**src/rtl/alu_pkg.sv**
```systemverilog
// Shared definitions for the logic-ALU pipeline: operation encoding and its width.
package alu_pkg;

    localparam int unsigned ALU_LOG_OP_WIDTH = 3;

    typedef enum logic [ALU_LOG_OP_WIDTH-1:0] {
        ALU_LOG_AND   = 3'd0,
        ALU_LOG_OR    = 3'd1,
        ALU_LOG_XOR   = 3'd2,
        ALU_LOG_NOR   = 3'd3,
        ALU_LOG_BIC   = 3'd4,
        ALU_LOG_ORN   = 3'd5,
        ALU_LOG_EON   = 3'd6,
        ALU_LOG_PASSB = 3'd7
    } alu_log_op_e;

endpackage

```
**src/rtl/alu_pipe_stage.sv**
```systemverilog
// Single valid/ready register slice: loads whenever it is empty or its consumer takes the
// current contents, so a chain of these streams one beat per cycle with no bubbles.
module alu_pipe_stage #(
    parameter int unsigned      WIDTH      = 8,
    parameter logic [WIDTH-1:0] RESET_DATA = '0
) (
    input  logic             clk,
    input  logic             rst_n,
    input  logic             up_valid,
    output logic             up_ready_c,
    input  logic [WIDTH-1:0] up_data,
    output logic             dn_valid,
    input  logic             dn_ready,
    output logic [WIDTH-1:0] dn_data
);

    logic load_c;

    assign load_c     = !dn_valid || dn_ready;
    assign up_ready_c = load_c;

    // Payload only moves on a real upstream beat so an idle slot keeps its last value.
    always_ff @(posedge clk) begin
        if (!rst_n) begin
            dn_valid <= 1'b0;
            dn_data  <= RESET_DATA;
        end else if (load_c) begin
            dn_valid <= up_valid;
            if (up_valid) begin
                dn_data <= up_data;
            end
        end
    end

endmodule

```
**src/rtl/alu_logic_pipe.sv**
```systemverilog
// Two-stage bitwise logic ALU: S1 registers the operation, S2 registers the result with
// zero/negative flags and the caller's tag. Full valid/ready flow control on both sides.
module alu_logic_pipe
    import alu_pkg::*;
#(
    parameter int unsigned DATA_WIDTH = 64,
    parameter int unsigned TAG_WIDTH  = 4
) (
    input  logic                        clk,
    input  logic                        rst_n,
    input  logic                        in_valid,
    output logic                        in_ready,
    input  logic [DATA_WIDTH-1:0]       in_a,
    input  logic [DATA_WIDTH-1:0]       in_b,
    input  logic [ALU_LOG_OP_WIDTH-1:0] in_op,
    input  logic [TAG_WIDTH-1:0]        in_tag,
    output logic                        out_valid,
    input  logic                        out_ready,
    output logic [DATA_WIDTH-1:0]       out_result,
    output logic                        out_zero,
    output logic                        out_neg,
    output logic [TAG_WIDTH-1:0]        out_tag
);

    typedef struct packed {
        logic [DATA_WIDTH-1:0] a;
        logic [DATA_WIDTH-1:0] b;
        alu_log_op_e           op;
        logic [TAG_WIDTH-1:0]  tag;
    } op_pkt_t;

    typedef struct packed {
        logic [DATA_WIDTH-1:0] result;
        logic                  zero;
        logic                  neg;
        logic [TAG_WIDTH-1:0]  tag;
    } res_pkt_t;

    localparam int unsigned OP_PKT_W  = $bits(op_pkt_t);
    localparam int unsigned RES_PKT_W = $bits(res_pkt_t);

    // An empty result register reads as a zero result: flag zero set, tag cleared.
    localparam logic [RES_PKT_W-1:0] RES_RESET = {DATA_WIDTH'(0), 1'b1, 1'b0, TAG_WIDTH'(0)};

    op_pkt_t               s1_in;
    op_pkt_t               s1_q;
    logic                  s1_valid;
    logic                  s1_ready_c;
    res_pkt_t              s2_in;
    res_pkt_t              s2_q;
    logic                  s2_valid;
    logic                  s2_ready_c;
    logic [DATA_WIDTH-1:0] logic_c;

    assign s1_in.a   = in_a;
    assign s1_in.b   = in_b;
    assign s1_in.op  = alu_log_op_e'(in_op);
    assign s1_in.tag = in_tag;

    // Ready is forced low while reset is asserted so nothing is offered acceptance then.
    assign in_ready = rst_n && s1_ready_c;

    alu_pipe_stage #(
        .WIDTH      (OP_PKT_W),
        .RESET_DATA (OP_PKT_W'(0))
    ) u_s1 (
        .clk        (clk),
        .rst_n      (rst_n),
        .up_valid   (in_valid),
        .up_ready_c (s1_ready_c),
        .up_data    (s1_in),
        .dn_valid   (s1_valid),
        .dn_ready   (s2_ready_c),
        .dn_data    (s1_q)
    );

    // Operation decode between the two register stages.
    always_comb begin
        logic_c = s1_q.b;
        case (s1_q.op)
            ALU_LOG_AND:   logic_c = s1_q.a & s1_q.b;
            ALU_LOG_OR:    logic_c = s1_q.a | s1_q.b;
            ALU_LOG_XOR:   logic_c = s1_q.a ^ s1_q.b;
            ALU_LOG_NOR:   logic_c = ~(s1_q.a | s1_q.b);
            ALU_LOG_BIC:   logic_c = s1_q.a & ~s1_q.b;
            ALU_LOG_ORN:   logic_c = s1_q.a | ~s1_q.b;
            ALU_LOG_EON:   logic_c = s1_q.a ^ ~s1_q.b;
            ALU_LOG_PASSB: logic_c = s1_q.b;
            default:       logic_c = s1_q.b;
        endcase
    end

    assign s2_in.result = logic_c;
    assign s2_in.zero   = (logic_c == '0);
    assign s2_in.neg    = logic_c[DATA_WIDTH-1];
    assign s2_in.tag    = s1_q.tag;

    alu_pipe_stage #(
        .WIDTH      (RES_PKT_W),
        .RESET_DATA (RES_RESET)
    ) u_s2 (
        .clk        (clk),
        .rst_n      (rst_n),
        .up_valid   (s1_valid),
        .up_ready_c (s2_ready_c),
        .up_data    (s2_in),
        .dn_valid   (s2_valid),
        .dn_ready   (out_ready),
        .dn_data    (s2_q)
    );

    assign out_valid  = s2_valid;
    assign out_result = s2_q.result;
    assign out_zero   = s2_q.zero;
    assign out_neg    = s2_q.neg;
    assign out_tag    = s2_q.tag;

endmodule

```
**config.mk**
```make
export PLATFORM = asap7
export DESIGN_NAME = alu_logic_pipe
export DESIGN_NICKNAME = d
export VERILOG_FILES = /design/src/rtl/alu_pkg.sv /design/src/rtl/alu_pipe_stage.sv /design/src/rtl/alu_logic_pipe.sv
export SDC_FILE = /design/constraint.sdc
export NUM_CORES = 1
export LEC_CHECK = 0
export ABC_CLOCK_PERIOD_IN_PS = 704
export BUFFER_PORTS_ARGS = -buffer_cell BUFx2_ASAP7_75t_R
export CORE_MARGIN = 0.75
export CORE_UTILIZATION = 59
export CORNER = WC
export CTS_CLUSTER_SIZE = 25
export DETAILED_ROUTE_END_ITERATION = 6
export GPL_ROUTABILITY_DRIVEN = 0
export GPL_TIMING_DRIVEN = 0
export PLACE_DENSITY_LB_ADDON = 0.1
export RECOVER_POWER = 100
export SYNTH_ARGS = -nofsm -noshare
export SYNTH_HDL_FRONTEND = slang
export SYNTH_SLANG_ARGS = --single-unit
```
**constraint.sdc**
```tcl
# times in ps, capacitances in fF
create_clock -name clk -period 704 [get_ports clk]
set_input_delay 211.2 -clock clk [delete_from_list [all_inputs] [get_ports clk]]
set_output_delay 211.2 -clock clk [all_outputs]
set_load 5 [all_outputs]
```
; After elaboration in Yosys (flattened, before gate mapping)
; Cells that the tools add are included.
[op_classes]
n_eq_ne = 7
n_mux = 1
n_reduce_logical = 9
bitwise_logic = 8
[op_table]
columns = op, n
row1 = one-hot mux 64 bit (8 select lines), 1
row2 = AND 64 bit, 2
row3 = inverter 64 bit, 2
row4 = OR 64 bit, 2
row5 = XOR 64 bit, 2
row6 = logical NOT 64 bit, 1
row7 = == test 3 bit (second input constant), 4
row8 = == test 3 x 2 -> 1 bit (second input constant), 2
row9 = AND reduction 2 bit, 2
row10 = == test 3 x 1 -> 1 bit (second input constant), 1
row11 = logical NOT 3 bit, 1
row12 = logical NOT 1 bit, 2
row13 = logical OR 1 bit, 2
row14 = logical AND 1 bit, 1
[totals]
register_bits = 207
out_inout_bits = 72
input_bits = 139
wordCells = 29

; Depth between registers and ports, before layout
; Gate-level depths: netlist (run 1).
[logic_depth]
depth_word = 4
ltp_mapped = 11
mapped_depth_nobuf = 7

; Cells and area by module
; Synthesis (run 1) repeated with hierarchy kept, for this count alone.
[unflattened]
hier_cells = 1959
hier_area_um2 = 234.694
[modules_own_cells]
columns = module, instances, area_per_inst_um2, cells_per_inst, seq_area_each_um2
row1 = alu_logic_pipe, 1, 93.079, 856, 0.000
row2 = alu_pipe_stage at u_s1, 1, 90.717, 725, 39.658
row3 = alu_pipe_stage at u_s2, 1, 50.899, 378, 20.704

; Worst setup path after synthesis (run 1)
; Ideal clock, no wire load.
[synth_timing]
kind = input to output
start = input out_ready
end = output in_ready
t_arrival_ps = 377.6
required_time_ps = 492.8
slack_ps = 115.2
cell_stages = 3
n_path_buf = 1
cell_sequence = OR3x1 -> BUFx2 -> AND2x2
[synth_between]
elab_chain_len = 3
[synth_rtl]
columns = element, line
row1 = start: declaration, alu_logic_pipe.sv:18  ; input logic out_ready,
row2 = logical OR 1 bit (2 in series), alu_pipe_stage.sv:19  ; assign load_c = !dn_valid || dn_ready;
row3 = logical AND 1 bit, alu_logic_pipe.sv:61  ; assign in_ready = rst_n && s1_ready_c;
row4 = end: declaration, alu_logic_pipe.sv:12  ; output logic in_ready,
; No other way between the ends.

; Worst setup path after layout (run 1)
[layout_timing]
start = register u_s1.dn_valid
end = output in_ready
[layout_between]
elab_chain_len = 3
[layout_rtl]
columns = element, line
row1 = start: declaration, alu_pipe_stage.sv:12  ; output logic dn_valid,
row2 = start signal: assignment, alu_pipe_stage.sv:28  ; dn_valid <= up_valid;
row3 = logical NOT 1 bit, alu_pipe_stage.sv:19
row4 = logical OR 1 bit, alu_pipe_stage.sv:19
row5 = logical AND 1 bit, alu_logic_pipe.sv:61
; No other way between the ends.

==> results of run 1 <==
sequential cells by signal, summed over array words and instances (netlist names):
| register | count |
|---|---|
| u_s2.dn_data | 69 |
| u_s1.dn_data | 135 |
| u_s1.dn_valid | 1 |
| u_s2.dn_valid | 1 |
metrics by stage:
stage / instances / area, um^2 / setup WS, ps / hold WS, ps / power, mW
2_1_floorplan: 1574 / 201 / 115 / 82.4 / 0.542
3_3_place_gp: 1919 / 220 / 31.2 / 90.2 / 0.591
3_5_place_dp: 1919 / 220 / 31.4 / 89.0 / 0.594
4_1_cts: 1966 / 227 / 18.0 / 89.8 / 0.824
5_1_grt: 1966 / 226 / 8.82 / 92.2 / 0.845
6_report: 1966 / 226 / 29.3 / 90.0 / 0.826
critical path, cell delays in order, from the launching register on:
cell and delay, ps:
DFFHQNx1 96, OR3x2 79, BUFx2 59, AND2x2 42
BUFx2 42
routing by layer:
metal | global-route usage | up-vias | part of all wire
M6 | 0 | 0 | 0
M5 | 0.0288 | 0 | 0.030
M7 | 0 | - | 0
M1 | - | 5735 | -
M2 | 0.392 | 8320 | 0.39
M4 | 0.0453 | 203 | 0.14
M3 | 0.293 | 1246 | 0.44
cells by family after synthesis:
group | count (synthesis) | synth area share
simple gates | 354 | 0.158
buf+inv | 435 | 0.150
flops | 206 | 0.299
fa+ha+maj | 9 | 0.00588
compound gates | 429 | 0.275
xor+xnor | 141 | 0.112
power by group:
group          internal [mW]  switching, mW  total [mW]  leakage (nW)
Combinational          0.144          0.127       0.273          1950
Clock                  0.136          0.102       0.238           123
Sequential             0.297         0.0173       0.315           580
Total                  0.577          0.246       0.826          2660
path summary, 6_finish.rpt:
check	start	endpoint	slack, ps	cells past startpoint
min	u_s2.dn_data[7]	u_s2.dn_data[7]	90	1
max	u_s1.dn_valid	in_ready	29	4
max reg2reg	u_s1.dn_data[4]	u_s2.dn_data[5]	37	9
min reg2reg	u_s2.dn_data[7]	u_s2.dn_data[7]	90	1
layout make-up:
| class | instances | area [um^2] | share of cell area |
|---|---|---|---|
| clock buffers | 43 | 6.50 | 0.0287 |
| inverters | 104 | 4.56 | 0.0202 |
| well taps | 136 | 3.97 | 0.0175 |
| flip-flops and latches | 206 | 60.1 | 0.265 |
| multi-input cells | 933 | 111 | 0.490 |
| clock inverters | 4 | 0.292 | 0.00129 |
| repair buffers | 209 | 15.2 | 0.0673 |
| plain buffers | 331 | 24.9 | 0.110 |
timing repair:
action	4_1_cts	5_1_grt
setup buffers	0	0
setup endpoints to repair	0	1
resized for setup	0	1
cell usage in the layout (no fill, tap or decap):
cell	Yosys	final
AOI22x1	9	9
AOI211x1	21	21
XOR2x2	50	50
OA211x2	202	202
BUFx8	0	24
OA222x2	32	32
BUFx3	15	11
BUFx12f	2	1
NOR2x1	49	49
OR4x1	11	11
INVx2	1	1
OR2x2	8	8
AND3x1	32	32
BUFx6f	7	4
MAJx2	9	9
OR3x2	0	1
AND4x1	10	10
AND5x1	11	11
AOI21x1	8	8
INVx3	1	4
AND2x2	53	53
INVx1	102	103
BUFx10	0	4
AO21x1	74	74
OR3x1	9	8
AO222x2	2	2
OR5x1	3	3
OAI21x1	17	17
BUFx4	0	3
OA31x2	2	2
AO211x2	34	34
NAND2x1	168	168
DFFHQNx1	206	206
BUFx4f	7	11
OA21x2	16	16
AO221x2	1	1
XNOR2x2	91	91
BUFx2	300	525
AO32x1	11	11
==> impl_metrics.csv, run 1 <==
group,metric,value,unit
outcome,status,"completed",
global_routing,track_usage,0.155,
cts,insertion_delay,146,ps
floorplan,pin_count,211,
floorplan,die_h,20.0,um
finish,area_growth,12.6,%
setup_path,critPathArrivalTime,463,ps
timing,post-route-min-period,675,ps
synthesis,yosys_warnings,1,
finish,fillers,1886,
placement,dp_hpwl,4080,um
synthesis,yosysUniqueCellTypes,35,
synthesis,synth.net_count,1713,
synthesis,ys_seq_area_frac,0.299,
drt,dr.pass1.iters,6,
synthesis,ys_seq_elements,206,
setup_path,crit_path_start_kind,"flop",
power,irDropWorstVdd,1.17,mV
floorplan,start_util,0.595,
setup_path,cp_max_fo,10,
drt,wl_m4,754,um
timing,finalHoldViolCount,0,
hold_path,holdCritPathClass,"reg -> reg",
drt,wl_per_cell,2.71,um
synthesis,syn-instance-count,1574,
global_routing,grt_pass1_vias,13770,
cts,clockBufferDepth,3,
timing,tightest_slew,123,ps
cts,cts_max_level,1,
finish,fin_util,0.670,
floorplan,die_w,20.0,um
cts,postCtsHoldBufs,0,
floorplan,fp.dieArea,398,um^2
setup_path,cp-end-kind,"primary output",
drt,m2Wirelength,2070,um
power,p_leak,2660,nW
timing,fmax,1480,MHz
synthesis,postSynthAreaPerCell,0.128,um^2
placement,numPortBuffers,209,
synthesis,synth_top_cell_by_area,"DFFHQNx1",
drt,wl,5330,um
timing,slew_headroom,0.617,
timing,setup_viol_count_final,0,
timing,slew_viol_final,0,
timing,finClkSkew,11.2,ps
drt,drtIter0Drc,427,
finish,antenna_cells,0,
cts,path_clk_slew,24,ps
cts,root_buffer,"BUFx4",
synthesis,synth_flop_cell,"DFFHQNx1",
drt,route.m3.wl,2350,um
drt,avgViaCountPerCell,7.89,
run,drv_cap,0,
synthesis,yosys-top-cells-area,"DFFHQNx1 30%, OA211x2 12%, BUFx2 11%",
setup_path,critPathKind,"reg -> out",
timing,period_share,0.958,
global_routing,grt_max_degree,13,
synthesis,yosysMostFrequentCell,"BUFx2",
cts,cts_sinks,206,
finish,drive_above_1_share,0.595,
synthesis,synth_common_cells,"300 x BUFx2, 206 x DFFHQNx1, 202 x OA211x2",
global_routing,grt-ovfl-total,0,
floorplan,coreArea,338,um^2
timing,rsz0062_at_grt,"false",
power,p_per_area,3650,nW/um^2
floorplan,core.rowCount,68,
finish,nNetsFinal,1950,
setup_path,worstPathRequired,493,ps
drt,drtAntennaViolNets,0,
cts,cts_inserted_buffers,26,
synthesis,yosysTopAreaCellShare,0.299,
synthesis,synth_area,201,um^2
cts,cts_tree,"done",
timing,fin_tns_setup,0,ps
synthesis,postSynth.asyncResetShare,0,
global_routing,grt_pass1_wl,7720,um
drt,drc,0,
drt,num_vias,15504,
Power figures use the tool's default switching activity.
==> run 2, diff against run 1 <==
Settings changed: CORE_MARGIN 0.75 to 0.5.
==> run 2 against run 1 <==
Setup slack worse by 5.3 ps. Fmax is 0.78% lower. Wire length is 2.0% lower. Clock power is 3% higher. Largest cell class unchanged.
==> impl_metrics.csv, run 2 (same netlist as run 1, synthesis figures left out) <==
group,metric,value,unit
global_routing,grt-ovfl-total,0,
cts,cts_sinks,206,
cts,cts_max_level,1,
setup_path,cp_max_fo,10,
timing,fmax,1470,MHz
drt,drtAntennaViolNets,0,
cts,insertion_delay,145,ps
setup_path,critPathArrivalTime,469,ps
floorplan,pin_count,211,
cts,cts_tree,"done",
finish,area_growth,12.5,%
drt,dr.pass1.iters,4,
placement,place_area,220,um^2
finish,fin_util,0.669,
finish,largest_register_ffs,135,
power,pwr-share-comb,0.328,
timing,setup_viol_count_final,0,
cts,path_clk_slew,24,ps
drt,drc,0,
setup_path,max_stage_delay,96,ps
timing,post-route-min-period,680,ps
placement,numPortBuffers,209,
power,irDropWorstVdd,1.28,mV
floorplan,die_h,19.5,um
global_routing,track_usage,0.162,
outcome,status,"completed",
drt,drtIter0Drc,378,
power,internal_power,586,uW
cts,clockBufferDepth,3,
timing,setup_ws,24.0,ps
setup_path,cp-end-kind,"primary output",
setup_path,r2r-start,"u_s1.dn_data[6]",
floorplan,start_util,0.595,
drt,wl,5230,um
finish,stdcell_area,226,um^2
finish,antenna_cells,0,
cts,root_buffer,"BUFx4",
global_routing,grt_max_degree,13,
finish,nNetsFinal,1950,
floorplan,coreArea,338,um^2
cts,cts_resized,0,
timing,period_share,0.966,
hold_path,holdCritPathClass,"reg -> reg",
finish,drive_above_1_share,0.594,
timing,finalHoldViolCount,0,
timing,tightest_slew,121,ps
hold_path,min-delay-start,"u_s2.dn_data[48]",
cts,cts_inserted_buffers,26,
finish,layout_commonest_cell,"BUFx2",
floorplan,core.rowCount,68,
finish,reg_top3,"u_s1.dn_data x135, u_s2.dn_data x69",
setup_path,cp_num_buf_inv,2,
timing,finClkSkew,13.1,ps
setup_path,path_cells,"OR3x1 > BUFx2 > AND2x2 > BUFx2",
drt,avgViaCountPerCell,7.93,
setup_path,worstPathRequired,493,ps
setup_path,startpoint,"u_s1.dn_valid",
drt,wl_per_cell,2.66,um
timing,slew_headroom,0.620,
power,power.switching,243,uW
power,clkPwrFrac,0.294,
setup_path,r2r.worst_path.cells,10,
power,swShare,0.293,
cts,postCtsHoldBufs,0,
setup_path,critPathKind,"reg -> out",
power,power.total,832,uW
global_routing,grt_pass1_wl,7600,um
global_routing,grt_pass1_vias,13550,
timing,slew_viol_final,0,
setup_path,crit_top_cell,"BUFx2",
setup_path,crit_path_start_kind,"flop",
floorplan,fp.dieArea,379,um^2
setup_path,slowest_stage,"DFFHQNx1",
placement,dp_hpwl,4000,um
drt,num_vias,15565,
power,p_leak,2650,nW
hold_path,hold-path-cell-count,1,
timing,rsz0062_at_grt,"false",
finish,layout_common_cells,"527 x BUFx2, 206 x DFFHQNx1, 202 x OA211x2",
power,seqPwrFrac,0.378,
placement,place_ws,31.9,ps
setup_path,cp.depth,4,
cts,postCtsSetupBuffers,0,
setup_path,path_delay_family,"simple AND/OR/NAND/NOR gates",
finish,largest-register,"u_s1.dn_data",
run,drv_cap,0,
floorplan,die_w,19.5,um
power,p_per_area,3680,nW/um^2
timing,fin_tns_setup,0,ps
-- run 2: cell types whose count changed in the layout (fill, tap and decap cells not counted), sizes merged --
cell | before | now
BUF | 583 | 584
INV | 108 | 104
-- run 2: area by class of cell --
cell class	count	area (um^2)
multi-input cells	933	111
plain buffers	331	24.6
flip-flops and latches	206	60.1
clock buffers	44	6.94
fillers	1910	112
repair buffers	209	15.2
inverters	104	4.59
well taps	136	3.97
-- run 2: worst paths after layout --
path                      endpoint  slack [ps]
setup / recovery          in_ready          24
hold / removal    u_s2.dn_data[48]          89
setup reg to reg   u_s2.dn_data[5]          26
hold reg to reg   u_s2.dn_data[48]          89
-- run 2: routing by layer --
| layer | wire [um] | track usage | up-vias |
|---|---|---|---|
| M1 | - | - | 5732 |
| M2 | 1950 | 0.408 | 8376 |
| M3 | 2330 | 0.304 | 1276 |
| M4 | 798 | 0.0522 | 181 |
| M5 | 147 | 0.0291 | 0 |
| M6 | 0 | 0 | 0 |
| M7 | 0 | 0 | - |
-- run 2: worst reg2reg max path: cells and delay by family, from the launching register on --
family                 cells  stage delay (ps)
AOI/OAI and AO/OA          2               64
buffers and inverters      3              214
DFF                        1               75
and+or+nand+nor            5              302
-- run 2: power groups by stage --
| stage | Combinational (mW) | Clock [mW] | Sequential, mW |
|---|---|---|---|
| after floorplan | 0.222 | 0 | 0.320 |
| after global placement | 0.268 | 0 | 0.322 |
| after detailed placement | 0.271 | 0 | 0.323 |
| after CTS | 0.272 | 0.245 | 0.314 |
| after global routing | 0.281 | 0.254 | 0.316 |
| final | 0.273 | 0.244 | 0.315 |
-- run 2: stage by stage --
step	cells	hold slack (ps)
3_3_place_gp	1919	89.9
3_5_place_dp	1919	88.2
4_1_cts	1963	89.7
5_1_grt	1963	92.9
2_1_floorplan	1574	82.4
6_report	1963	89.5
==> run 3, diff against run 2 <==
Settings changed: CORE_MARGIN 0.5 to 2.5, CORE_UTILIZATION 59 to 25.
==> run 3 against run 2 <==
Sequential power is essentially flat. Sequential cell count is the same. Clock skew shrank 2.9 ps. Die area grew to 2.9 times the previous value. Core utilization shrank 38 points. Setup slack lost 4.9 ps. Global-route usage shrank 8.5 points. Critical path depth grew 1. Fmax shrank 0.71%. Largest cell class unchanged.
==> impl_metrics.csv, run 3 (same netlist as run 1, synthesis figures left out) <==
group,metric,value,unit
power,power.switching,261,uW
global_routing,grt_pass1_vias,13394,
global_routing,grt_pass1_wl,9900,um
global_routing,grt_max_degree,19,
placement,dp_hpwl,5870,um
finish,drive_above_1_share,0.591,
placement,dp_cells,2044,
power,internal_power,590,uW
power,swShare,0.306,
placement,place_area,224,um^2
finish,layout_common_cells,"523 x BUFx2, 206 x DFFHQNx1, 202 x OA211x2",
timing,hold-worst-slack,87.3,ps
timing,setup_ws,19.1,ps
drt,avgViaCountPerCell,7.46,
setup_path,cp_max_fo,10,
timing,fmax,1460,MHz
setup_path,worstPathRequired,493,ps
timing,finClkSkew,10.2,ps
outcome,status,"completed",
floorplan,coreArea,795,um^2
finish,layout_commonest_cell,"BUFx2",
drt,wl_per_cell,3.58,um
cts,path_clk_slew,22,ps
drt,dr.pass1.iters,4,
setup_path,cp-end-kind,"primary output",
setup_path,regToRegSetupSlack,24,ps
timing,tightest_slew,132,ps
setup_path,critPathArrivalTime,474,ps
timing,finalHoldViolCount,0,
finish,largest-register,"u_s1.dn_data",
cts,postCtsHoldBufs,0,
timing,post-route-min-period,685,ps
floorplan,die_w,33.4,um
drt,drc,0,
floorplan,die_h,33.4,um
cts,cts_max_level,1,
placement,numPortBuffers,209,
global_routing,grt-ovfl-total,0,
finish,fin_util,0.289,
finish,nNetsFinal,1940,
global_routing,track_usage,0.0767,
cts,insertion_delay,123,ps
power,p_per_area,3710,nW/um^2
timing,fin_tns_setup,0,ps
cts,cts_sinks,206,
drt,drtAntennaViolNets,0,
finish,area_growth,14.3,%
finish,final_cell_count_no_fill,2071,
placement,place_ws,19.7,ps
timing,period_share,0.973,
power,power.total,853,uW
power,seqPwrFrac,0.370,
power,p_leak,2670,nW
finish,largest_register_ffs,135,
floorplan,core.rowCount,104,
timing,slew_viol_final,0,
run,drv_cap,0,
cts,cts_tree,"done",
cts,clockBufferDepth,3,
floorplan,fp.dieArea,1110,um^2
drt,wl,7420,um
setup_path,crit_path_start_kind,"primary input",
setup_path,critPathKind,"in -> out",
timing,slew_headroom,0.587,
cts,cts_inserted_buffers,16,
power,clkPwrFrac,0.301,
power,pwr-share-comb,0.328,
drt,drtIter0Drc,265,
cts,cts_resized,0,
finish,stdcell_area,230,um^2
cts,postCtsSetupBuffers,0,
floorplan,pin_count,211,
timing,rsz0062_at_grt,"false",
timing,setup_viol_count_final,0,
finish,antenna_cells,0,
hold_path,holdCritPathClass,"reg -> reg",
finish,reg_top3,"u_s1.dn_data x135, u_s2.dn_data x69",
cts,root_buffer,"BUFx8",
drt,num_vias,15444,
floorplan,start_util,0.253,
power,irDropWorstVdd,1.91,mV
==> run 3: worst max-delay path, cell delays in order <==
cell,delay (ps)
BUFx2,27
OR3x1,77
BUFx2,69
AND2x2,44
BUFx2,42
==> run 3: final timing paths <==
check                  startpoint  depth (start not counted)              end
setup reg to reg  u_s1.dn_data[6]                          9  u_s2.dn_data[5]
hold reg to reg   u_s2.dn_data[7]                          1  u_s2.dn_data[7]
hold / removal    u_s2.dn_data[7]                          1  u_s2.dn_data[7]
setup / recovery        out_ready                          5         in_ready
==> run 3: power by group through the flow <==
stage	combinational, mW	sequential, mW	clock [mW]
5_1_grt	0.292	0.317	0.270
2_1_floorplan	0.222	0.320	0
4_1_cts	0.283	0.316	0.261
6_report	0.280	0.316	0.257
3_5_place_dp	0.282	0.324	0
3_3_place_gp	0.281	0.324	0
==> run 3: layout make-up <==
type	count	area, um^2
plain buffers	331	24.9
clock buffers	25	6.40
clock inverters	2	0.146
fillers	3803	565
inverters	104	4.59
multi-input cells	933	111
flip-flops and latches	206	60.1
well taps	261	7.61
repair buffers	209	15.2
==> run 3: per-layer routing <==
metal	track usage	up-vias	routed length, um
M2	0.186	8818	3300
M4	0.0261	175	617
M5	0.0219	2	323
M3	0.141	744	3180
M6	0	0	0
M7	0	-	0
M1	-	5705	-
